File: config.mk
export PLATFORM = ihp-sg13g2
export DESIGN_NAME = fpu_pack_s2h_x4_flat
export DESIGN_NICKNAME = d
export VERILOG_FILES = /design/src/rtl/fpu_pack_s2h_x4_pkg.sv /design/src/rtl/fpu_pack_s2h_x4_if.sv /design/src/rtl/fpu_cvt_s2h_lane.sv /design/src/rtl/fpu_pack_s2h_x4.sv /design/src/flat_wrapper.sv
export SDC_FILE = /design/constraint.sdc
export NUM_CORES = 1
export LEC_CHECK = 0
export ABC_AREA = 1
export BUFFER_PORTS_ARGS = -buffer_cell sg13g2_buf_2
export CAP_MARGIN = 20
export CORE_ASPECT_RATIO = 0.8
export CORE_UTILIZATION = 50
export CTS_BUF_LIST = sg13g2_buf_4
export CTS_CLUSTER_DIAMETER = 30
export CTS_CLUSTER_SIZE = 4
export DETAILED_ROUTE_END_ITERATION = 16
export GPL_TIMING_DRIVEN = 0
export PLACE_DENSITY_LB_ADDON = 0.1
export SKIP_LAST_GASP = 1
export SLEW_MARGIN = 0
export SYNTH_ARGS = -nofsm -noshare
export SYNTH_HDL_FRONTEND = slang
export SYNTH_SLANG_ARGS = --single-unit
File: constraint.sdc
create_clock -name clk -period 3.9 [get_ports clk]
set_input_delay 0.78 -clock clk [delete_from_list [all_inputs] [get_ports clk]]
set_output_delay 0.78 -clock clk [all_outputs]
set_load 0.01 [all_outputs]
File: src/rtl/fpu_pack_s2h_x4_pkg.sv
`default_nettype none
// ============================================================================
// Module      : fpu_pack_s2h_x4_pkg
// Description : Shared lane geometry and binary16 constants for the packer.
// Revision    : 1.0 - initial release
// ============================================================================
package fpu_pack_s2h_x4_pkg;

    localparam int          c_LANE_COUNT   = 4;
    localparam int          c_LANE_WIDTH   = 16;
    localparam logic [4:0]  c_HALF_EXP_MAX = 5'h1F;

    typedef logic [c_LANE_WIDTH-1:0] half_t;
    typedef logic [$clog2(c_LANE_COUNT)-1:0] lane_t;

    localparam lane_t c_LAST_LANE = lane_t'(c_LANE_COUNT - 1);

endpackage
`default_nettype wire

File: src/rtl/fpu_pack_s2h_x4_if.sv
`default_nettype none
// ============================================================================
// Module      : fpu_pack_s2h_x4_if
// Description : Input word stream and packed output group stream.
// Revision    : 1.0 - initial release
// ============================================================================
interface fpu_pack_s2h_x4_if;
    import fpu_pack_s2h_x4_pkg::*;

    logic                                 inValid;
    logic                                 inReady;
    logic [31:0]                          inData;
    logic                                 inLast;
    logic                                 outValid;
    logic                                 outReady;
    logic [c_LANE_COUNT*c_LANE_WIDTH-1:0] outData;
    logic [c_LANE_COUNT-1:0]              outMask;
    logic [c_LANE_COUNT-1:0]              outSat;

    modport master (
        output inValid, inData, inLast, outReady,
        input  inReady, outValid, outData, outMask, outSat
    );

    modport slave (
        input  inValid, inData, inLast, outReady,
        output inReady, outValid, outData, outMask, outSat
    );
endinterface
`default_nettype wire

File: src/rtl/fpu_cvt_s2h_lane.sv
`default_nettype none
// ============================================================================
// Module      : fpu_cvt_s2h_lane
// Description : Combinational binary32 -> binary16 truncating converter.
// Revision    : 1.0 - initial release
// ============================================================================
module fpu_cvt_s2h_lane
    import fpu_pack_s2h_x4_pkg::*;
(
    input  logic [31:0] i_word,
    output half_t       o_half,
    output logic        o_sat
);

    logic       w_sign;
    logic [9:0] w_mant;
    logic       w_unusedLsbs;

    assign w_sign       = i_word[31];
    assign w_mant       = i_word[22:13];
    assign w_unusedLsbs = ^i_word[12:0];

    // Only exponents 0x78..0x87 map directly; above saturates, below flushes to +0.
    always_comb begin
        o_sat  = 1'b0;
        o_half = {1'b0, 5'h00, w_mant};
        if (i_word[30:26] == 5'h0F || i_word[30:26] == 5'h10) begin
            o_half = {w_sign, i_word[30], i_word[26:23], w_mant};
        end else if (i_word[30]) begin
            o_half = {w_sign, c_HALF_EXP_MAX, w_mant};
            o_sat  = 1'b1;
        end
    end

endmodule
`default_nettype wire

File: src/rtl/fpu_pack_s2h_x4.sv
`default_nettype none
// ============================================================================
// Module      : fpu_pack_s2h_x4
// Description : Converts binary32 words to binary16 and packs four per group.
// Revision    : 1.0 - initial release
// ============================================================================
module fpu_pack_s2h_x4
    import fpu_pack_s2h_x4_pkg::*;
(
    input  logic                     clk,
    input  logic                     rst,
    fpu_pack_s2h_x4_if.slave         bus
);

    lane_t                          r_lane;
    half_t [c_LANE_COUNT-1:0]       r_buf;
    logic  [c_LANE_COUNT-1:0]       r_mask;
    logic  [c_LANE_COUNT-1:0]       r_sat;
    half_t [c_LANE_COUNT-1:0]       r_outData;
    logic  [c_LANE_COUNT-1:0]       r_outMask;
    logic  [c_LANE_COUNT-1:0]       r_outSat;
    logic                           r_outValid;

    half_t                          w_half;
    logic                           w_sat;
    logic                           w_accept;
    logic                           w_complete;
    half_t [c_LANE_COUNT-1:0]       w_nextBuf;
    logic  [c_LANE_COUNT-1:0]       w_nextMask;
    logic  [c_LANE_COUNT-1:0]       w_nextSat;

    fpu_cvt_s2h_lane u_cvt (
        .i_word (bus.inData),
        .o_half (w_half),
        .o_sat  (w_sat)
    );

    assign bus.inReady  = !r_outValid || bus.outReady;
    assign bus.outValid = r_outValid;
    assign bus.outData  = r_outData;
    assign bus.outMask  = r_outMask;
    assign bus.outSat   = r_outSat;

    assign w_accept   = bus.inValid && bus.inReady;
    assign w_complete = w_accept && (r_lane == c_LAST_LANE || bus.inLast);

    // Buffer as it looks with the current word merged, so a completing lane is included.
    always_comb begin
        w_nextBuf          = r_buf;
        w_nextMask         = r_mask;
        w_nextSat          = r_sat;
        w_nextBuf[r_lane]  = w_half;
        w_nextMask[r_lane] = 1'b1;
        w_nextSat[r_lane]  = w_sat;
    end

    always_ff @(posedge clk or posedge rst) begin
        if (rst) begin
            r_lane     <= '0;
            r_buf      <= '0;
            r_mask     <= '0;
            r_sat      <= '0;
            r_outData  <= '0;
            r_outMask  <= '0;
            r_outSat   <= '0;
            r_outValid <= 1'b0;
        end else if (w_complete) begin
            r_outData  <= w_nextBuf;
            r_outMask  <= w_nextMask;
            r_outSat   <= w_nextSat;
            r_outValid <= 1'b1;
            r_lane     <= '0;
            r_buf      <= '0;
            r_mask     <= '0;
            r_sat      <= '0;
        end else begin
            if (w_accept) begin
                r_buf  <= w_nextBuf;
                r_mask <= w_nextMask;
                r_sat  <= w_nextSat;
                r_lane <= r_lane + lane_t'(1);
            end
            if (r_outValid && bus.outReady) begin
                r_outValid <= 1'b0;
            end
        end
    end

endmodule
`default_nettype wire

File: src/flat_wrapper.sv
// flat-port wrapper written by rule: the top's interface ports become plain ports
module fpu_pack_s2h_x4_flat import fpu_pack_s2h_x4_pkg::*;
  (clk, rst, bus_inValid, bus_inData, bus_inLast, bus_outReady, bus_inReady, bus_outValid, bus_outData, bus_outMask, bus_outSat);
  fpu_pack_s2h_x4_if bus_i ();
  input  logic clk;
  input  logic rst;
  input wire logic [$bits(bus_i.inValid)-1:0] bus_inValid;
  input wire logic [$bits(bus_i.inData)-1:0] bus_inData;
  input wire logic [$bits(bus_i.inLast)-1:0] bus_inLast;
  input wire logic [$bits(bus_i.outReady)-1:0] bus_outReady;
  output wire logic [$bits(bus_i.inReady)-1:0] bus_inReady;
  output wire logic [$bits(bus_i.outValid)-1:0] bus_outValid;
  output wire logic [$bits(bus_i.outData)-1:0] bus_outData;
  output wire logic [$bits(bus_i.outMask)-1:0] bus_outMask;
  output wire logic [$bits(bus_i.outSat)-1:0] bus_outSat;
  assign bus_i.inValid = bus_inValid;
  assign bus_i.inData = bus_inData;
  assign bus_i.inLast = bus_inLast;
  assign bus_i.outReady = bus_outReady;
  assign bus_inReady = bus_i.inReady;
  assign bus_outValid = bus_i.outValid;
  assign bus_outData = bus_i.outData;
  assign bus_outMask = bus_i.outMask;
  assign bus_outSat = bus_i.outSat;
  fpu_pack_s2h_x4 u_core (.clk(clk), .rst(rst), .bus(bus_i));
endmodule
## Word level (Yosys, flattened, before mapping)

Cells that the tools add are included.
W data, S select, Z words.

- Register bits after elaboration: 147
- Input bits: 37
- Output and inout bits: 74
- Logic and storage cells: 51

- $add $sub $neg: 1
- $lt $le $gt $ge: 2
- Equal/unequal tests: 3
- Mux-type cells: 20
- Bitwise gates (word level): 1
- Reductions and logical operators: 10

Operators with widths:

| kind | number |
|---|---|
| $mux W64 | 2 |
| $bwmux W64 | 1 |
| $mux W16 | 3 |
| $demux W16 S2 | 1 |
| $mux W4 | 4 |
| $eq A5 B4 Y1 const B | 1 |
| $eq A5 B5 Y1 const B | 1 |
| $mux W1 | 5 |
| $bwmux W4 | 1 |
| $logic_and A1 B1 Y1 | 4 |
| $mux W2 | 2 |
| $or A4 B4 Y4 | 1 |
| $reduce_bool A2 Y1 | 2 |
| $logic_or A1 B1 Y1 | 3 |
| $lt A2 B3 Y1 const B | 1 |
| $add A2 B1 Y2 const B | 1 |
| $demux W1 S2 | 1 |
| $eq A2 B2 Y1 const B | 1 |
| $ge A2 B1 Y1 const B | 1 |
| $logic_not A1 Y1 | 1 |

## Logic depth before layout (Yosys ltp)

Gate-level depths: netlist of the first run.

- Word-level depth: 7
- Depth in mapped cells: 8
- Mapped depth without buffers: 8

## Hierarchy

From an unflattened synthesis of the first run, not the netlist that was laid out.

- Cell total of the unflattened synthesis: 898
- Area, all modules: 13388.5 um^2

By module, submodules not included:

| module | times used | cells an instance | area an instance (um^2) | sequential area each (um^2) |
|---|---|---|---|---|
| fpu_pack_s2h_x4 | 1 | 866 | 13130.8 | 7201.4 |
| fpu_cvt_s2h_lane | 1 | 32 | 257.6 | 0.0 |

## Worst setup path after synthesis of the first run

OpenSTA, ideal clock, no wires.

- Path kind: input-to-output
- Start point: input bus_outReady
- End point: output bus_inReady
- Arrival: 909 ps
- Required time: 3120 ps
- Path slack: 2211 ps
- Cell stages on the path: 1
- Buffers on the path: 0
- Path through: nand2b_1

- Cells in the longest elaborated chain, start to end: 1

RTL lines:

| what | RTL line | text |
|---|---|---|
| start: declaration | flat_wrapper.sv:10 | `input wire logic [$bits(bus_i.outReady)-1:0] bus_outReady;` |
| $logic_or A1 B1 Y1 | fpu_pack_s2h_x4.sv:38 | `assign bus.inReady = !r_outValid \|\| bus.outReady;` |
| end: declaration | flat_wrapper.sv:11 | `output wire logic [$bits(bus_i.inReady)-1:0] bus_inReady;` |

No other way between the ends.

## Worst setup path in the final report of the first run

- Start point: input bus_outReady
- End point: register u_core.r_outMask[0] (netlist: u_core.bus.outMask[0])

- Cells in the longest elaborated chain, start to end: 3

RTL lines:

| what | RTL line | text |
|---|---|---|
| $logic_or A1 B1 Y1 | fpu_pack_s2h_x4.sv:38 |  |
| $logic_and A1 B1 Y1 | fpu_pack_s2h_x4.sv:44 | `assign w_accept = bus.inValid && bus.inReady;` |
| $logic_and A1 B1 Y1 | fpu_pack_s2h_x4.sv:45 | `assign w_complete = w_accept && (r_lane == c_LAST_LANE \|\| bus.inLast);` |
| end signal: assignment | fpu_pack_s2h_x4.sv:69 | `r_outMask <= w_nextMask;` |
| end: declaration | fpu_pack_s2h_x4.sv:20 | `logic [c_LANE_COUNT-1:0] r_outMask;` |

No other way between the ends.
A chain may end at the register's enable or synchronous reset.

==> results.py, run 1 <==
metrics = {
    "drt": {
        "wl_metal4_um": 483,
        "top_layer": "Metal5",
        "wire_per_inst_um": 29.1,
        "via_per_inst": 6.12,
        "route.detailed.drc": 0,
        "wl_metal2_um": 13600,
        "drtPass1Iterations": 4,
        "metal3_length_um": 12300,
        "antenna_left": 0,
        "first_iter_violations": 260,
        "vias": 5554,
        "wl_um": 26400,
    },
    "floorplanning": {
        "die_w_um": 209,
        "core_um2": 23500,
        "num_io_pins": 111,
        "rows": 36,
        "die_y_um": 174,
        "dieArea_um2": 36200,
        "taps": 0,
        "start_util_pct": 51.2,
    },
    "pwr": {
        "ir_drop_mv": 4.69,
        "seq_power_share_pct": 58.3,
        "power_frac_comb_pct": 24.1,
        "leakagePower_nw": 662,
        "p_clk_share_pct": 17.6,
        "power.switching_mw": 1.21,
        "total_power_mw": 4.94,
        "p_int_mw": 3.72,
        "p_sw_share_pct": 24.6,
        "power_density_nw_per_um2": 348,
    },
    "global_routing": {
        "grt_max_degree": 17,
        "overflow": 0,
        "grt_pass1_wl_um": 40900,
        "first_global_vias": 5812,
        "grt.total_usage_pct": 9.83,
        "antenna_found_initial": 0,
    },
    "worst_setup_path": {
        "worst_ep_arrival_time_ns": 2.17,
        "rrSetupSlack_ns": 2.18,
        "required_ns": 4.14,
        "crit_fanout": 8,
        "critPathLaunchType": "primary input",
        "crit_path_end_kind": "flip-flop",
        "critical_path_class": "in2reg",
    },
    "cts": {
        "cts_setup_buffers": 0,
        "clk_pin_slew_worst_paths_ns": 0.04,
        "hold_buffers": 0,
        "clk_path_buf_depth": 3,
        "cts.repair.resized": 0,
        "cts_tree": "done",
        "cts_sinks": 147,
        "insertion_delay_ns": 0.38,
        "root_buffer": "buf_4",
        "cts_inserted_buffers": 49,
        "htreeDepth": 5,
    },
    "cells_and_area": {
        "nets": 934,
        "drive_gt1_share_pct": 20.0,
        "finalInstanceArea_um2": 14200,
        "area_growth_pct": 17.7,
        "post-route-util_pct": 60.3,
        "nFillCells": 1225,
        "final_cells": 908,
        "diodes": 0,
    },
    "logic_synthesis": {
        "syn_avg_cell_area_um2": 17.6,
        "synth-seq-area-share_pct": 59.8,
        "synthCells": 684,
        "syn-num-nets": 721,
        "synth.yosys.warnings": 1,
        "synth_cell_types": 21,
        "synth_area_um2": 12000,
        "ys.flop_type": "dfrbpq_1",
        "yosys_register_bits": 147,
    },
    "timing": {
        "drv_fanout": 1,
        "worst_slew_pin_slew_ns": 0.277,
        "finalCritPeriodShare_pct": 49.6,
        "rsz0062_at_grt": "false",
        "fmax_mhz": 517,
        "final-hold-violation-count": 0,
        "setup_violations": 0,
        "finalSetupTns_ns": 0,
        "fin_crit_ns": 1.93,
        "skew_ns": 0.0126,
        "drv_slew": 0,
        "slew-limit-headroom_pct": 88.9,
    },
    "placed_design": {
        "place.gp.congestion": 0.488,
        "post_dp_cell_area_um2": 13400,
        "dp_hpwl_um": 20400,
        "port-buffer-count": 97,
        "dpl.cell_count": 846,
    },
    "min_path": {
        "hold_class": "reg2reg",
    },
    "outcome": {
        "status": "complete, but fails checks",
        "violations": "fanout limit",
    },
    "run": {
        "drv_cap": 0,
    },
}
[cells in the final DEF, fill, tap and decap left out, types with 3 or more instances in the layout]
cell type  Yosys  routed
a21oi_1       35      35
buf_1         11      76
buf_2         21     118
buf_4          3      52
buf_8          5       5
dfrbpq_1     147     147
inv_1         77      90
inv_2          3       3
mux2_1        52      52
nand2_1      141     141
nand2b_1      10      10
nand3_1       32      32
nand4_1        4       4
nor2_1        32      32
o21ai_1      103     103
[logic make-up after synthesis]
group	Yosys count	synth area share [%]
AND/OR/NAND/NOR	224	14.4
flip-flops	147	59.8
AO/OA/AOI/OAI	141	10.7
buffers and inverters	120	7.25
multiplexers	52	7.83
[worst paths after layout]
check | from | to | depth (start not counted)
setup / recovery | bus_outReady | u_core.bus.outMask[0]$_DFFE_PP0P_ | 10
hold / removal | u_core.r_mask[3]$_DFFE_PP0P_ | u_core.r_mask[3]$_DFFE_PP0P_ | 2
setup reg to reg | u_core.r_lane[1]$_DFFE_PP0P_ | u_core.r_buf[20]$_DFFE_PP0P_ | 11
hold reg to reg | u_core.r_mask[3]$_DFFE_PP0P_ | u_core.r_mask[3]$_DFFE_PP0P_ | 2
max in group asynchronous | rst | u_core.bus.outData[50]$_DFFE_PP0P_ | 7
min in group asynchronous | rst | u_core.r_mask[1]$_DFFE_PP0P_ | 4
[worst max-delay path, stage by stage]
cell	delay (ns)
buf_2	0.05
nand2b_1	0.11
nand2_2	0.14
a21oi_2	0.17
buf_8	0.12
buf_1	0.24
buf_4	0.19
buf_1	0.21
o21ai_1	0.10
o21ai_1	0.06
[cell usage after synthesis, types with 3 or more instances]
library cell | count | area [µm²]
nor2_1 | 32 | 232
o21ai_1 | 103 | 934
buf_4 | 3 | 43.5
buf_1 | 11 | 79.8
nand3_1 | 32 | 290
buf_2 | 21 | 191
nand4_1 | 4 | 43.5
nand2b_1 | 10 | 90.7
a21oi_1 | 35 | 318
inv_1 | 77 | 419
inv_2 | 3 | 21.8
buf_8 | 5 | 118
mux2_1 | 52 | 943
nand2_1 | 141 | 1020
dfrbpq_1 | 147 | 7200
[per-layer routing]
| layer | GRT usage, % | vias up |
|---|---|---|
| Metal1 | - | 2771 |
| Metal2 | 23.1 | 2666 |
| Metal3 | 16.7 | 109 |
| Metal4 | 0.0596 | 8 |
| Metal5 | 0 | - |
[power groups by stage]
stage                     sequential [mW]  combinational, mW  clock [mW]
after floorplan                      2.95              0.613           0
after global placement               2.91               1.12           0
after detailed placement             2.91               1.19           0
after CTS                            2.89               1.20       0.866
after global routing                 2.92               1.32       0.942
final                                2.88               1.19       0.868
[flip-flops by register name, indices dropped and copies added, names as in the netlist]
| signal | cells |
|---|---|
| u_core.bus.outData | 64 |
| u_core.bus.outMask | 4 |
| u_core.bus.outSat | 4 |
| u_core.bus.outValid | 1 |
| u_core.r_buf | 64 |
| u_core.r_lane | 2 |
| u_core.r_mask | 4 |
| u_core.r_sat | 4 |
[metrics by stage]
stage	hold slack, ns	worst slack [ns]
after floorplan	0.254	0.406
after global placement	0.268	-0.553
after detailed placement	0.272	1.58
after CTS	0.283	1.97
after global routing	0.313	1.86
final	0.282	1.97
[area by class of cell]
| class | count | area [µm²] | share of cell area, % |
|---|---|---|---|
| buffer | 40 | 432 | 3.05 |
| clock buffer | 49 | 711 | 5.02 |
| clock inverter | 13 | 70.8 | 0.499 |
| inverter | 80 | 441 | 3.11 |
| multi-input combinational | 417 | 3970 | 28.0 |
| sequential | 147 | 7200 | 50.8 |
| timing repair buffer | 162 | 1350 | 9.53 |
Power figures use the tool's default switching activity.
==> run 2: changes to the inputs <==
--- a/config.mk
+++ b/config.mk
@@ -5,7 +5,7 @@
 export SDC_FILE = /design/constraint.sdc
 export NUM_CORES = 1
 export LEC_CHECK = 0
-export ABC_AREA = 1
+export ABC_AREA = 0
 export BUFFER_PORTS_ARGS = -buffer_cell sg13g2_buf_2
 export CAP_MARGIN = 20
 export CORE_ASPECT_RATIO = 0.8
==> constraint.sdc (replaced) <==
create_clock -name clk -period 1.7 [get_ports clk]
set_input_delay 0.34 -clock clk [delete_from_list [all_inputs] [get_ports clk]]
set_output_delay 0.34 -clock clk [all_outputs]
set_load 0.01 [all_outputs]
==> run 2 against run 1 <==
  * The run still ends with fanout limit unresolved
  * Global-route usage is 0.20 points lower
  * Critical path depth stayed put
  * Final area is 0.73% higher
  * Sequential cell count stayed put
  * First-iteration DRC count is 8.5% higher
  * Clock-buffer cell count stayed put
  * Worst hold slack worse by 0.14 ns
  * Largest cell class unchanged
  * Largest power group unchanged
==> results.py, run 2 <==
metrics = {
    "global_routing": {
        "grt_pass1_wl_um": 39800,
        "grt.total_usage_pct": 9.63,
        "first_global_vias": 5640,
        "antenna_found_initial": 0,
        "grt_max_degree": 17,
        "overflow": 0,
    },
    "logic_synthesis": {
        "synthCells": 637,
        "synthTopCellsByCount": "147 x dfrbpq_1, 98 x o21ai_1, 86 x nand2_1",
        "netlist.area_leader.share_pct": 59.1,
        "synth-seq-area-share_pct": 59.1,
        "synth.largest_area_cell": "dfrbpq_1",
        "syn-num-nets": 674,
        "synth-xor-area-share_pct": 0.119,
        "synth.yosys.warnings": 1,
        "synthSimpleGateAreaFrac_pct": 12.3,
        "yosys_register_bits": 147,
        "syn_avg_cell_area_um2": 19.1,
        "synthTopCellsByArea": "dfrbpq_1 59%, o21ai_1 7.3%, mux2_1 5.8%",
        "synth_compound_area_share_pct": 12.5,
        "synth.area.mux_share_pct": 6.96,
        "ys.flop_type": "dfrbpq_1",
        "synth.most_common_cell": "dfrbpq_1",
        "synth_comb_area_leader": "compound AO/OA/AOI/OAI gates",
        "synth_cell_types": 32,
        "synth_area_um2": 12200,
    },
    "timing": {
        "finalCritPeriodShare_pct": 93.6,
        "slew-limit-headroom_pct": 87.5,
        "drv_fanout": 1,
        "final-hold-violation-count": 0,
        "skew_ns": 0.0133,
        "fin_crit_ns": 1.59,
        "setup_ws_ns": 0.108,
        "rsz0062_at_grt": "false",
        "fmax_mhz": 628,
        "drv_slew": 0,
        "setup_violations": 0,
        "worst_slew_pin_slew_ns": 0.312,
    },
    "drt": {
        "wl_metal4_um": 680,
        "vias": 5277,
        "top_layer": "Metal4",
        "via_per_inst": 6.16,
        "metal3_length_um": 11900,
        "wl_um": 25700,
        "wire_per_inst_um": 30.1,
        "first_iter_violations": 282,
        "drtPass1Iterations": 4,
        "wl_metal2_um": 13200,
        "route.detailed.drc": 0,
        "antenna_left": 0,
    },
    "cts": {
        "insertion_delay_ns": 0.40,
        "cts_tree": "done",
        "root_buffer": "buf_4",
        "clk_pin_slew_worst_paths_ns": 0.04,
        "hold_buffers": 0,
        "cts_inserted_buffers": 49,
        "clk_path_buf_depth": 3,
        "htreeDepth": 5,
        "cts_sinks": 147,
    },
    "outcome": {
        "status": "complete, but fails checks",
        "violations": "fanout limit",
    },
    "floorplanning": {
        "core_um2": 23600,
        "start_util_pct": 51.5,
        "die_y_um": 175,
        "rows": 36,
        "num_io_pins": 111,
        "taps": 0,
        "die_w_um": 209,
        "dieArea_um2": 36600,
    },
    "min_path": {
        "min_from": "bus_inData[14]",
        "hold_class": "in2reg",
    },
    "cells_and_area": {
        "mostFrequentLayoutCells": "147 x dfrbpq_1, 114 x buf_2, 98 x o21ai_1",
        "finalInstanceArea_um2": 14300,
        "area_growth_pct": 17.3,
        "final_cells": 856,
        "post-route-util_pct": 60.4,
        "drive_gt1_share_pct": 23.9,
        "diodes": 0,
        "nets": 882,
        "final_common_cell": "dfrbpq_1",
    },
    "worst_setup_path": {
        "crit_path_end_kind": "flip-flop",
        "reg2reg_from": "u_core.bus.outValid$_DFFE_PP0P_",
        "crit_fanout": 8,
        "cp-startpoint": "u_core.bus.outValid$_DFFE_PP0P_",
        "worst_ep_arrival_time_ns": 1.87,
        "required_ns": 1.98,
        "critPathLaunchType": "flip-flop",
        "critical_path_class": "reg2reg",
    },
    "pwr": {
        "total_power_mw": 9.71,
        "power_density_nw_per_um2": 680,
        "leakagePower_nw": 670,
        "ir_drop_mv": 10.2,
    },
    "placed_design": {
        "dpl.cell_count": 794,
        "post_dp_cell_area_um2": 13500,
        "dp_hpwl_um": 19800,
        "dp_slack_ns": -0.293,
        "place.gp.congestion": 0.487,
        "port-buffer-count": 96,
    },
    "run": {
        "drv_cap": 0,
    },
}
==> run 2: cell count changes in the layout (fill, tap and decap cells not counted), sizes merged, moves of 7 or more <==
cell    before  now
nand2b      10   28
nand2      142   87
inv         93   67
a22oi        0   26
or2          0    7
nor2        33   17
nand3       32    3
and2         0   21
==> run 2: repair_timing <==
action | in CTS | in global routing
setup buffers | 0 | 0
resized for setup | 1 | 2
setup endpoints to repair | 13 | 12
==> run 2: cell families after synthesis <==
family                    Yosys count
and+or+nand+nor                   178
xor gates and xnor gates            1
muxes                              46
DFF                               147
buffers and inverters             105
AOI/OAI and AO/OA                 160
==> run 2: area by class of cell <==
cell class | instances | area (µm²)
buffer | 51 | 800
clock buffer | 49 | 711
clock inverter | 13 | 70.8
fill | 1243 | 9360
inverter | 54 | 299
multi-input combinational | 385 | 3880
sequential | 147 | 7200
timing repair buffer | 157 | 1320
==> run 2: through the flow <==
| stage | hold WS, ns | TNS (ns) |
|---|---|---|
| finish | 0.142 | 0 |
| global route | 0.109 | 0 |
| global placement | 0.263 | 0 |
| floorplan | 0.254 | 0 |
| detailed placement | 0.266 | -4.20 |
| CTS | 0.119 | 0 |
==> run 2: worst paths after layout <==
path | end | slack [ns] | cells past startpoint
max | u_core.bus.outData[18]$_DFFE_PP0P_ | 0.11 | 10
min | u_core.r_buf[33]$_DFFE_PP0P_ | 0.14 | 3
max reg2reg | u_core.bus.outData[18]$_DFFE_PP0P_ | 0.11 | 10
min reg2reg | u_core.r_buf[50]$_DFFE_PP0P_ | 0.27 | 1
max in group asynchronous | u_core.r_mask[1]$_DFFE_PP0P_ | 0.77 | 5
min in group asynchronous | u_core.r_sat[1]$_DFFE_PP0P_ | 0.34 | 3
==> run 2: power by group <==
part / internal, mW / switching [mW] / total, mW
Sequential: 5.66 / 0.233 / 5.89
Clock: 1.07 / 0.902 / 1.98
Combinational: 0.867 / 0.975 / 1.84
Total: 7.60 / 2.11 / 9.71
==> run 2: per-layer routing <==
layer,track usage [%],up-vias
Metal5,0,-
Metal4,0.134,0
Metal3,15.8,112
Metal2,23.4,2497
Metal1,-,2668
==> run 2: worst max-delay path, cell delays in order (launching register included) <==
cell	delay, ns
dfrbpq_1	0.20
nand2b_2	0.05
buf_8	0.08
and2_2	0.10
buf_8	0.08
and2_2	0.12
buf_16	0.08
buf_2	0.19
buf_16	0.13
buf_1	0.23
mux2_1	0.22
